--- src/rtl/hpdmc_fmlarb.sv ---
// -----------------------------------------------------------------------------
// hpdmc_fmlarb
//   Shares the single FML port of the hpdmc SDRAM controller among N bus
//   masters. Round-robin arbitration, one transaction in flight at a time.
//   The write enable is latched at grant and held through the data phase,
//   because hpdmc derives its ack latency from fml_we. A watchdog aborts a
//   data phase whose ack never arrives.
//
//   Build option: FMLARB_PRIO_EN
//     defined   - master 0 is fixed highest priority; masters 1..N-1 share
//                 the remaining slots round-robin.
//     undefined - pure round-robin over all N masters.
//
// Parameters
//   N            number of masters (2..8)
//   sdram_depth  FML byte-address width
//   TIMEOUT      maximum data-phase cycles before abort (1..63)
//
// Ports
//   sys_clk, sys_rst_n          clock, asynchronous active-low reset
//   m_adr/m_stb/m_we/m_sel/m_di master request buses, master i in slice i
//   m_eack, m_ack               address / data acks, one-hot to the owner
//   m_do                        read data broadcast to all masters
//   fml_adr/stb/we/sel/di       request towards hpdmc
//   fml_eack, fml_ack, fml_do   responses from hpdmc
//   timeout_err                 one-cycle pulse when the watchdog aborts
// -----------------------------------------------------------------------------
module hpdmc_fmlarb #(
    parameter int N           = 4,
    parameter int sdram_depth = 25,
    parameter int TIMEOUT     = 63
) (
    input  logic                      sys_clk,
    input  logic                      sys_rst_n,
    input  logic [N*sdram_depth-1:0]  m_adr,
    input  logic [N-1:0]              m_stb,
    input  logic [N-1:0]              m_we,
    input  logic [N*4-1:0]            m_sel,
    input  logic [N*32-1:0]           m_di,
    output logic [N-1:0]              m_eack,
    output logic [N-1:0]              m_ack,
    output logic [31:0]               m_do,
    output logic [sdram_depth-1:0]    fml_adr,
    output logic                      fml_stb,
    output logic                      fml_we,
    output logic [3:0]                fml_sel,
    output logic [31:0]               fml_di,
    input  logic                      fml_eack,
    input  logic                      fml_ack,
    input  logic [31:0]               fml_do,
    output logic                      timeout_err
);

    typedef enum logic [1:0] {
        S_IDLE = 2'd0,
        S_ADDR = 2'd1,
        S_DATA = 2'd2
    } state_t;

    // Lowest master index taking part in the round-robin scan.
`ifdef FMLARB_PRIO_EN
    localparam int RR_BASE = 1;
`else
    localparam int RR_BASE = 0;
`endif

    localparam logic [5:0] CNT_LAST = 6'(TIMEOUT - 1);

    state_t                 r_state;
    state_t                 w_state_next;
    logic [2:0]             r_owner;
    logic [2:0]             r_last;
    logic                   r_we;
    logic [5:0]             r_cnt;

    logic                   w_req_valid;
    logic [2:0]             w_next_owner;
    logic                   w_next_we;
    logic [N-1:0]           w_owner_oh;
    logic [sdram_depth-1:0] w_adr;
    logic [3:0]             w_sel;
    logic [31:0]            w_di;
    logic                   w_timeout;

    // Arbitration: the first requester found at distance 1, 2, .. N after
    // the last owner wins. Distance is resolved by comparing against both
    // j and j+N, which avoids a variable modulo.
    always_comb begin
        // NOTE: every signal driven here gets a default first, so no path
        // leaves it unassigned and no latch is inferred.
        w_req_valid  = 1'b0;
        w_next_owner = '0;
        w_next_we    = 1'b0;
`ifdef FMLARB_PRIO_EN
        if (m_stb[0]) begin
            w_req_valid  = 1'b1;
            w_next_owner = '0;
            w_next_we    = m_we[0];
        end
`endif
        for (int k = 1; k <= N; k++) begin
            for (int j = RR_BASE; j < N; j++) begin
                if (!w_req_valid && m_stb[j] &&
                    ((int'(r_last) + k == j) || (int'(r_last) + k == j + N))) begin
                    w_req_valid  = 1'b1;
                    w_next_owner = 3'(j);
                    w_next_we    = m_we[j];
                end
            end
        end
    end

    // Owner decode and request-bus muxes.
    always_comb begin
        w_owner_oh = '0;
        w_adr      = '0;
        w_sel      = '0;
        w_di       = '0;
        for (int i = 0; i < N; i++) begin
            if (r_owner == 3'(i)) begin
                w_owner_oh[i] = 1'b1;
                w_adr         = m_adr[i*sdram_depth +: sdram_depth];
                w_sel         = m_sel[i*4 +: 4];
                w_di          = m_di[i*32 +: 32];
            end
        end
    end

    assign w_timeout = (r_cnt == CNT_LAST);

    // Next state and control outputs. Acks from hpdmc are forwarded only in
    // the phase they belong to; an ack arriving with the timeout wins.
    always_comb begin
        w_state_next = r_state;
        fml_stb      = 1'b0;
        fml_we       = 1'b0;
        m_eack       = '0;
        m_ack        = '0;
        timeout_err  = 1'b0;
        case (r_state)
            S_IDLE: begin
                if (w_req_valid) w_state_next = S_ADDR;
            end
            S_ADDR: begin
                // No watchdog here: refresh/precharge may stall the address phase.
                fml_stb = 1'b1;
                fml_we  = r_we;
                m_eack  = w_owner_oh & {N{fml_eack}};
                if (fml_eack) w_state_next = S_DATA;
            end
            S_DATA: begin
                fml_we = r_we;
                m_ack  = w_owner_oh & {N{fml_ack}};
                if (fml_ack) begin
                    w_state_next = S_IDLE;
                end else if (w_timeout) begin
                    w_state_next = S_IDLE;
                    timeout_err  = 1'b1;
                end
            end
            default: w_state_next = S_IDLE;
        endcase
    end

    always_ff @(posedge sys_clk or negedge sys_rst_n) begin
        if (!sys_rst_n) begin
            r_state <= S_IDLE;
            r_owner <= '0;
            r_last  <= 3'(N - 1);
            r_we    <= 1'b0;
            r_cnt   <= '0;
        end else begin
            // NOTE: state registers use non-blocking assignments so every
            // register samples the pre-edge values of the others.
            r_state <= w_state_next;
            case (r_state)
                S_IDLE: begin
                    if (w_req_valid) begin
                        r_owner <= w_next_owner;
                        r_we    <= w_next_we;
                    end
                end
                S_ADDR: begin
                    if (fml_eack) r_cnt <= '0;
                end
                S_DATA: begin
                    r_cnt <= r_cnt + 6'd1;
                    if (w_state_next == S_IDLE) r_last <= r_owner;
                end
                default: ;
            endcase
        end
    end

    assign fml_adr = w_adr;
    assign fml_sel = w_sel;
    assign fml_di  = w_di;
    assign m_do    = fml_do;

endmodule
--- config.mk ---
export PLATFORM = ihp-sg13g2
export DESIGN_NAME = hpdmc_fmlarb
export DESIGN_NICKNAME = d
export VERILOG_FILES = /design/src/rtl/hpdmc_fmlarb.sv
export SDC_FILE = /design/constraint.sdc
export NUM_CORES = 1
export LEC_CHECK = 0
export BUFFER_PORTS_ARGS = -buffer_cell sg13g2_buf_2
export CELL_PAD_IN_SITES_DETAIL_PLACEMENT = 1
export CELL_PAD_IN_SITES_GLOBAL_PLACEMENT = 1
export CORE_ASPECT_RATIO = 1.1
export CORE_MARGIN = 25
export CORE_UTILIZATION = 24
export CTS_BUF_LIST = sg13g2_buf_4
export CTS_CLUSTER_DIAMETER = 30
export DETAILED_ROUTE_END_ITERATION = 8
export PLACE_DENSITY_LB_ADDON = 0.1
export SYNTH_ARGS = -nofsm -noshare
export SYNTH_HDL_FRONTEND = slang
export SYNTH_SLANG_ARGS = --single-unit
--- constraint.sdc ---
create_clock -name sys_clk -period 2.1 [get_ports sys_clk]
set_input_delay 0.315 -clock sys_clk [delete_from_list [all_inputs] [get_ports sys_clk]]
set_output_delay 0.315 -clock sys_clk [all_outputs]
set_load 0.005 [all_outputs]
==> results of run 1 <==
area by class of cell:
type	count	area [µm²]	share of cell area [%]
Clock buffer	3	43.55	0.6182
Timing Repair Buffer	354	3188	45.26
Sequential cell	13	636.9	9.042
Inverter	9	48.99	0.6955
Clock inverter	1	5.443	0.07728
Multi-Input combinational cell	146	3121	44.31
kinds of logic after synthesis:
family	after synthesis	share of synthesized area, %
AO/OA/AOI/OAI	26	6.519
flip-flops	13	14.96
multiplexers	61	54.61
XOR/XNOR	1	0.3410
AND/OR/NAND/NOR	58	11.85
buffers and inverters	60	11.72
layer usage:
layer | vias up | GRT usage (%) | wire length [µm]
Metal3 | 60 | 15.75 | 11710
Metal4 | 0 | 0.5810 | 663
Metal1 | 1535 | - | -
Metal5 | - | 0 | 0
Metal2 | 1522 | 24.94 | 14090
power groups by stage:
stage | Sequential [W] | Combinational, W | Clock, W
finish | 0.000510 | 0.00275 | 0.000106
global route | 0.000521 | 0.00292 | 0.000119
CTS | 0.000513 | 0.00277 | 0.000114
detailed placement | 0.000517 | 0.00276 | 0
global placement | 0.000516 | 0.00274 | 0
floorplan | 0.000484 | 0.00179 | 0
per-stage QoR:
step / total power, W / setup slack (ns) / std cells / cell area (µm²) / utilization (%)
after floorplan: 0.002272 / 1.048 / 219 / 4257 / -
after global placement: 0.003257 / 0.6577 / 522 / 6995 / 40.72
after detailed placement: 0.003280 / 0.6126 / 522 / 6995 / 40.72
after CTS: 0.003395 / 0.4168 / 526 / 7044 / 41.00
after global routing: 0.003557 / 0.3530 / 526 / 7044 / 41.00
final: 0.003371 / 0.4358 / 526 / 7044 / 41.00
worst max path at each step:
stage / from / end / slack, ns / depth (start not counted)
after floorplan: r_owner[0] / fml_adr[10] / 1.05 / 4
after global placement: r_owner[0] / fml_di[31] / 0.66 / 4
after detailed placement: r_owner[0] / fml_di[31] / 0.61 / 4
after CTS: r_owner[0] / fml_di[31] / 0.42 / 4
after global routing: r_owner[0] / fml_di[31] / 0.35 / 4
final: r_owner[0] / fml_di[31] / 0.44 / 4
sequential cells by signal, indices dropped and copies added, names as in the netlist:
register,flops
r_we,1
r_owner,2
r_cnt,6
r_state,2
r_last,2
Yosys cell counts, types with 2 or more instances:
library cell | count | area share, %
nand2b_1 | 4 | 0.85
a22oi_1 | 3 | 0.76
and2_1 | 4 | 0.85
buf_2 | 9 | 1.9
inv_1 | 9 | 1.2
nand2_1 | 17 | 2.9
nor2b_1 | 3 | 0.64
a21oi_1 | 5 | 1.1
nand3_1 | 4 | 0.85
dfrbpq_1 | 13 | 15
o21ai_1 | 11 | 2.3
or2_1 | 2 | 0.43
buf_4 | 2 | 0.68
nor4_1 | 4 | 1.0
buf_1 | 37 | 6.3
nor2_1 | 10 | 1.7
buf_8 | 3 | 1.7
nor3_1 | 4 | 0.85
a221oi_1 | 6 | 2.0
mux4_1 | 61 | 55
and3_1 | 2 | 0.60
cells in the final DEF (no fill, tap or decap), types with 2 or more instances in the layout:
master / Yosys / final
a21oi_1: 5 / 5
inv_1: 9 / 10
a22oi_1: 3 / 3
and2_1: 4 / 4
nand2_1: 17 / 17
mux4_1: 61 / 61
buf_2: 9 / 332
o21ai_1: 11 / 11
dfrbpq_1: 13 / 13
a221oi_1: 6 / 6
buf_1: 37 / 21
nand2b_1: 4 / 4
nor2_1: 10 / 10
nor4_1: 4 / 4
and3_1: 2 / 2
buf_4: 2 / 3
nor2b_1: 3 / 3
or2_1: 2 / 2
nor3_1: 4 / 4
nand3_1: 4 / 4
critical path, cell delays in order, from the launching register on:
cell and delay (ns):
dfrbpq_1 0.21, buf_1 0.25, buf_1 0.32, mux4_1 0.30, buf_2 0.09
==> results.md, run 1 <==
* Total routed wirelength at 26,470 µm
* Clk sinks at 13
* GRT overflow at 0
* Worst endpoint required time at 1.78 ns
* Static Leak at 630.7 nW
* Fraction of layout cells with a size suffix above 1 at 64.26%
* Hold slack at 0.2971 ns
* Critical Path End Type: output port
* Post-CTS Resized at 0
* Max FO, Critical Path at 8
* P_sw at 0.001197 W
* R2R setup slack at 1.01 ns
* Max-cap violations at 0
* Worst R2R Start: r_state[1]
* Initial detailed-routing violation count at 163
* Root buf cell: buf_4
* Tapcells at 0
* Kind of critical path: flop to output port
* # DRC at 0
* Layout area overhead at 65.47%
* Internal power at 0.002173 W
* Die width at 177.0 µm
* Skew-Pair Late Insertion Delay at 0.17 ns
* Setup TNS at 0 ns
* Hold Startpoint: fml_eack
* Vias in the first global route at 3,519
* Period utilization at 79.25%
* Hold Vio Cnt, Final at 0
* WL per Instance at 50.31 µm
* H-tree depth at 1
* R2R Path End: r_cnt[4]
* Clock slew at reported path FFs at 0.05 ns
* Seq/Total Area, Yosys at 14.96%
* Worst hold endpoint: r_state[0]
* Min Tclk post-route at 1.664 ns
* Hold depth at 2
* Core Area at 17,180 µm²
* Pre-antenna DRT Iters at 4
* Fmax achieved at 600.9 MHz
* Pins over their fanout limit at 0
* Gr usage total at 10.07%
* Via density per instance at 5.926
* Largest net degree at the start of global routing at 9
* R2R cell count at 4
* Area of the die at 33,570 µm²
* Syn Area/Cell at 19.44 µm²
* Via count at 3,117
* Post-synthesis register bit count at 13
* Clock Skews at 0.002952 ns
* Slew @ Worst Pin at 0.3567 ns
* Die height at 189.7 µm
* Sequential power share at 15.1%
* Sw Ratio at 35.51%
* DP HPWL at 24,720 µm
* First-pass GRT wire length at 34,900 µm
* Status: completed
* Logic pwr share at 81.7%
* Num CTS Buffers at 3
* Initial antenna violation count at 0
* Placer congestion estimate at 0.6871
* Post-CTS Hold Fix Bufs at 0
* Yosys cell types at 27
* Routed Antenna Nets at 0
* Slew Viols, Final at 0
* Clock Power Share at 3.2%
* Synth warnings at 1
* Startpoint Class: flop
* FILL cells at 1,278
* RSZ-0062 raised after global routing: false
* ANT cells at 0
* CTS Buffer Depth at 2
* Port Buffers at 327
* Final nets at 815
* CTS tree: done
* Starting density of the core at 24.78%
* Post-Syn Area at 4257 µm²
* Cells after synthesis at 219
* Pwr dens at 478.5 nW/µm²
* Number of I/O pins at 392
* Maximum vdd ir drop at 0.005297 V
* Worst slew margin at 85.78%
* Final setup violation count at 0
* Post-CTS Setup Bufs at 0
* Hold Crit Class: primary input to flop
* # rows at 36
* Most used flip-flop cell after synthesis: dfrbpq_1
* Mapped Nets at 507
* WP data arrival at 1.35 ns
Note: power is estimated with default switching activity, not from simulation.
==> run 2: changes to the inputs <==
--- a/config.mk
+++ b/config.mk
@@ -10,7 +10,7 @@
 export CELL_PAD_IN_SITES_GLOBAL_PLACEMENT = 1
 export CORE_ASPECT_RATIO = 1.1
 export CORE_MARGIN = 25
-export CORE_UTILIZATION = 24
+export CORE_UTILIZATION = 20
 export CTS_BUF_LIST = sg13g2_buf_4
 export CTS_CLUSTER_DIAMETER = 30
 export DETAILED_ROUTE_END_ITERATION = 8
==> constraint.sdc (replaced) <==
create_clock -name sys_clk -period 1.5 [get_ports sys_clk]
set_input_delay 0.225 -clock sys_clk [delete_from_list [all_inputs] [get_ports sys_clk]]
set_output_delay 0.225 -clock sys_clk [all_outputs]
set_load 0.005 [all_outputs]
==> results.md, run 2 (synthesized netlist as in run 1, its figures left out) <==
* Status: completed
* Tapcells at 0
* Skew-Pair Late Insertion Delay at 0.18 ns
* Slew @ Worst Pin at 0.2646 ns
* Clock Skews at 0.003719 ns
* WL Metal2 at 14,190 µm
* Num CTS Buffers at 3
* Final nets at 820
* Fraction of layout cells with a size suffix above 1 at 64.41%
* WP data arrival at 1.14 ns
* WL per Instance at 48.94 µm
* Post-CTS Hold Fix Bufs at 0
* Vias in the first global route at 3,562
* Largest net degree at the start of global routing at 9
* Critical Path End Type: output port
* Total routed wirelength at 25,990 µm
* Area of the die at 38,390 µm²
* Pre-antenna DRT Iters at 4
* Port Buffers at 327
* Number of I/O pins at 392
* WL Metal3 at 11,490 µm
* Gr usage total at 8.581%
* Pwr dens at 665.9 nW/µm²
* Routed Antenna Nets at 0
* Startpoint Class: flop
* Hold Vio Cnt, Final at 0
* # DRC at 0
* Max-cap violations at 0
* Largest Register: r_cnt
* Clock slew at reported path FFs at 0.05 ns
* Max FFs per register at 6
* Period utilization at 91.13%
* Max FO, Critical Path at 8
* # rows at 40
* Pwr Total at 0.004723 W
* Metal4 wire len at 302 µm
* Worst endpoint required time at 1.27 ns
* Post-CTS Setup Bufs at 0
* First-pass GRT wire length at 34,350 µm
* ANT cells at 0
* Hold Crit Class: primary input to flop
* Most frequent cells in the layout: 335 x buf_2, 61 x mux4_1, 22 x buf_1
* H-tree depth at 1
* GRT overflow at 0
* Die height at 203.0 µm
* Kind of critical path: flop to output port
* DP HPWL at 24,140 µm
* Die width at 189.1 µm
* Starting density of the core at 20.36%
* Setup TNS at 0 ns
* Core Area at 20,900 µm²
* CTS Buffer Depth at 2
* CTS tree: done
* Post-CTS Resized at 0
* Commonest non-fill, non-tap cell in the layout: buf_2
* Via count at 3,142
* Initial antenna violation count at 0
* RSZ-0062 raised after global routing: false
* Fmax achieved at 731.6 MHz
* Slew Viols, Final at 0
* Layout area overhead at 66.62%
* Root buf cell: buf_4
* Highest Signal Layer: Metal4
* Static Leak at 861.5 nW
* Final setup violation count at 0
* Maximum vdd ir drop at 0.004206 V
* Min Tclk post-route at 1.367 ns
* Initial detailed-routing violation count at 171
* Pins over their fanout limit at 0
* Placer congestion estimate at 0.6618
* Via density per instance at 5.917
* Worst slew margin at 89.45%
* Clk sinks at 13
-- run 2: cell types whose count changed in the layout (fill, tap and decap cells not counted), sizes merged --
cell  before  now
buf      357  362
-- run 2: final timing paths --
path                            start         end  slack (ns)  cells after the start
setup / recovery           r_owner[0]   fml_di[1]        0.13                      4
hold / removal               fml_eack  r_state[0]        0.21                      2
setup reg to reg           r_state[1]    r_cnt[4]        0.36                      5
hold reg to reg                  r_we        r_we        0.31                      2
max in group asynchronous   sys_rst_n  r_owner[1]        0.93                      2
min in group asynchronous   sys_rst_n    r_cnt[3]        0.26                      1
-- run 2: cell type report --
class,count,area (µm²)
clock inverters,1,5.443
inverters,9,48.99
multi-input cells,146,3121
repair buffers,359,3237
clock buffers,3,43.55
fillers,1565,13810
flip-flops and latches,13,636.9
-- run 2: critical path, cell delays in order, from the launching register on --
cell and delay, ns:
dfrbpq_1 0.21, buf_2 0.17, buf_2 0.23, mux4_1 0.28
buf_2 0.08
-- run 2: where the power goes --
group | switching [W] | internal (W) | total (W)
Sequential | 0.000100 | 0.000621 | 0.000721
Clock | 0.0000806 | 0.0000760 | 0.000157
Combinational | 0.00147 | 0.00237 | 0.00384
Total | 0.00165 | 0.00307 | 0.00472
-- run 2: stage by stage --
stage,worst slack (ns),instance area [µm²],instances,hold WS [ns],utilization (%)
after global placement,0.3332,7044,527,0.2849,33.70
after CTS,0.1041,7092,531,0.2093,33.93
final,0.1330,7092,531,0.2107,33.93
after floorplan,0.5378,4257,219,0.2707,-
after global routing,0.02222,7092,531,0.2182,33.93
after detailed placement,0.3140,7044,527,0.2974,33.70
-- run 2: layer usage --
layer	vias to the layer above	global-route usage [%]
Metal5	-	0
Metal4	0	0.3334
Metal3	52	13.37
Metal2	1543	21.54
Metal1	1547	-
==> run 3: changes to the inputs <==
--- a/config.mk
+++ b/config.mk
@@ -14,6 +14,7 @@
 export CTS_BUF_LIST = sg13g2_buf_4
 export CTS_CLUSTER_DIAMETER = 30
 export DETAILED_ROUTE_END_ITERATION = 8
+export MAX_ROUTING_LAYER = Metal4
 export PLACE_DENSITY_LB_ADDON = 0.1
 export SYNTH_ARGS = -nofsm -noshare
 export SYNTH_HDL_FRONTEND = slang
==> results.md, run 3 (synthesized netlist as in run 1, its figures left out) <==
* Min Tclk post-route at 1.366 ns
* Area of the die at 38,390 µm²
* Final nets at 820
* GRT overflow at 0
* Fraction of layout cells with a size suffix above 1 at 64.41%
* Num CTS Buffers at 3
* Hold depth at 2
* DP HPWL at 24,140 µm
* Top cell family by delay on the critical path: buffers and inverters
* CTS tree: done
* Clock Skews at 0.001976 ns
* Tapcells at 0
* Initial antenna violation count at 0
* First-pass GRT wire length at 34,310 µm
* Metal3 Usage GRT at 13.37%
* H-tree depth at 1
* Total routed wirelength at 25,930 µm
* Status: completed
* Slew @ Worst Pin at 0.2635 ns
* R2R cell count at 5
* Most used routing layer in global routing: Metal2
* Post-CTS Resized at 0
* Worst hold endpoint: r_state[0]
* Number of I/O pins at 392
* Max FO, Critical Path at 8
* Hold Crit Class: primary input to flop
* Core Area at 20,900 µm²
* Metal2 Use GR at 21.57%
* Fmax achieved at 732.3 MHz
* Sequential Area at 636.9 µm²
* CP bufs+invs at 3
* Max-cap violations at 0
* Metal4 Use GR at 0.2874%
* Core Util, Final at 33.93%
* Period utilization at 91.04%
* Largest Register: r_cnt
* Die height at 203.0 µm
* Cell Chain, Critical Path: buf_2, buf_2, mux4_1, buf_2
* # rows at 40
* Via density per instance at 5.831
* R2R setup slack at 0.37 ns
* WP data arrival at 1.14 ns
* Startpoint Class: flop
* Routed Antenna Nets at 0
* Die width at 189.1 µm
* Layout area overhead at 66.62%
* Kind of critical path: flop to output port
* Post-CTS Setup Bufs at 0
* CTS Buffer Depth at 2
* Max FFs per register at 6
* Worst R2R Start: r_state[1]
* Worst endpoint required time at 1.27 ns
* Clk sinks at 13
* R2R Path End: r_cnt[4]
* Slowest-stage cell, CP: mux4_1
* Setup TNS at 0 ns
* Via count at 3,096
* WL per Instance at 48.84 µm
* Hold Vio Cnt, Final at 0
* Gr usage total at 11.88%
* Root buf cell: buf_4
* Post-CTS Hold Fix Bufs at 0
* Pre-antenna DRT Iters at 4
* Worst slew margin at 89.49%
* # DRC at 0
* CP max stage delay at 0.28 ns
* Final setup violation count at 0
* Slew Viols, Final at 0
* Hold Startpoint: fml_eack
* Crit path top cell by count: buf_2
* Placer congestion estimate at 0.8377
* Commonest non-fill, non-tap cell in the layout: buf_2
* Critical Path End Type: output port
* Pwr dens at 666.1 nW/µm²
* Vias in the first global route at 3,589
* Most frequent cells in the layout: 335 x buf_2, 61 x mux4_1, 22 x buf_1
* Starting density of the core at 20.36%
* Multi-input logic area at 3121 µm²
* Largest net degree at the start of global routing at 9
* Clock slew at reported path FFs at 0.05 ns
* RSZ-0062 raised after global routing: false
* Skew-Pair Late Insertion Delay at 0.18 ns
* Static Leak at 861.5 nW
* Initial detailed-routing violation count at 152
* FILL cells at 1,565
* Maximum vdd ir drop at 0.004194 V
* Port Buffers at 327
* Pins over their fanout limit at 0
* ANT cells at 0
## run 3: cell counts in the layout (fill, tap and decap cells not counted)
Identical to the previous run, type by type.
## run 3: metrics by stage
step / hold WS (ns) / worst slack, ns / total power (W) / cell area (µm²) / std cells
detailed placement: 0.2974 / 0.3140 / 0.004608 / 7044 / 527
CTS: 0.2093 / 0.1041 / 0.004777 / 7092 / 531
global route: 0.2181 / 0.03235 / 0.005008 / 7092 / 531
floorplan: 0.2707 / 0.5378 / 0.003180 / 4257 / 219
global placement: 0.2849 / 0.3332 / 0.004609 / 7044 / 527
finish: 0.2114 / 0.1344 / 0.004724 / 7092 / 531
## run 3: report_power, final
part / total [W] / internal [W] / switching (W)
combinational: 0.00385 / 0.00237 / 0.00148
clock: 0.000155 / 0.0000759 / 0.0000783
sequential: 0.000721 / 0.000621 / 0.0000997
total: 0.00472 / 0.00307 / 0.00166
## run 3: per-layer routing
| metal | routed length [µm] | share of wire, % | vias up |
|---|---|---|---|
| Metal5 | 0 | 0 | - |
| Metal4 | 335 | 1.3 | 0 |
| Metal3 | 11400 | 44 | 56 |
| Metal2 | 14200 | 55 | 1493 |
| Metal1 | - | - | 1547 |
## run 3: area by class of cell
class / instances / share of cell area, %
Sequential cell: 13 / 8.979
Multi-Input combinational cell: 146 / 44.00
Timing Repair Buffer: 359 / 45.64
Clock inverter: 1 / 0.07675
Inverter: 9 / 0.6907
Clock buffer: 3 / 0.6140
## run 3: worst max-delay path by stage
| stage | from | to | slack, ns | depth (start not counted) |
|---|---|---|---|---|
| final | r_owner[0] | fml_di[1] | 0.13 | 4 |
| after floorplan | r_owner[0] | fml_adr[10] | 0.54 | 4 |
| after CTS | r_owner[1] | fml_sel[0] | 0.10 | 4 |
| after global routing | r_owner[1] | fml_di[26] | 0.03 | 4 |
| after global placement | r_owner[0] | fml_di[1] | 0.33 | 4 |
| after detailed placement | r_owner[1] | fml_sel[3] | 0.31 | 3 |
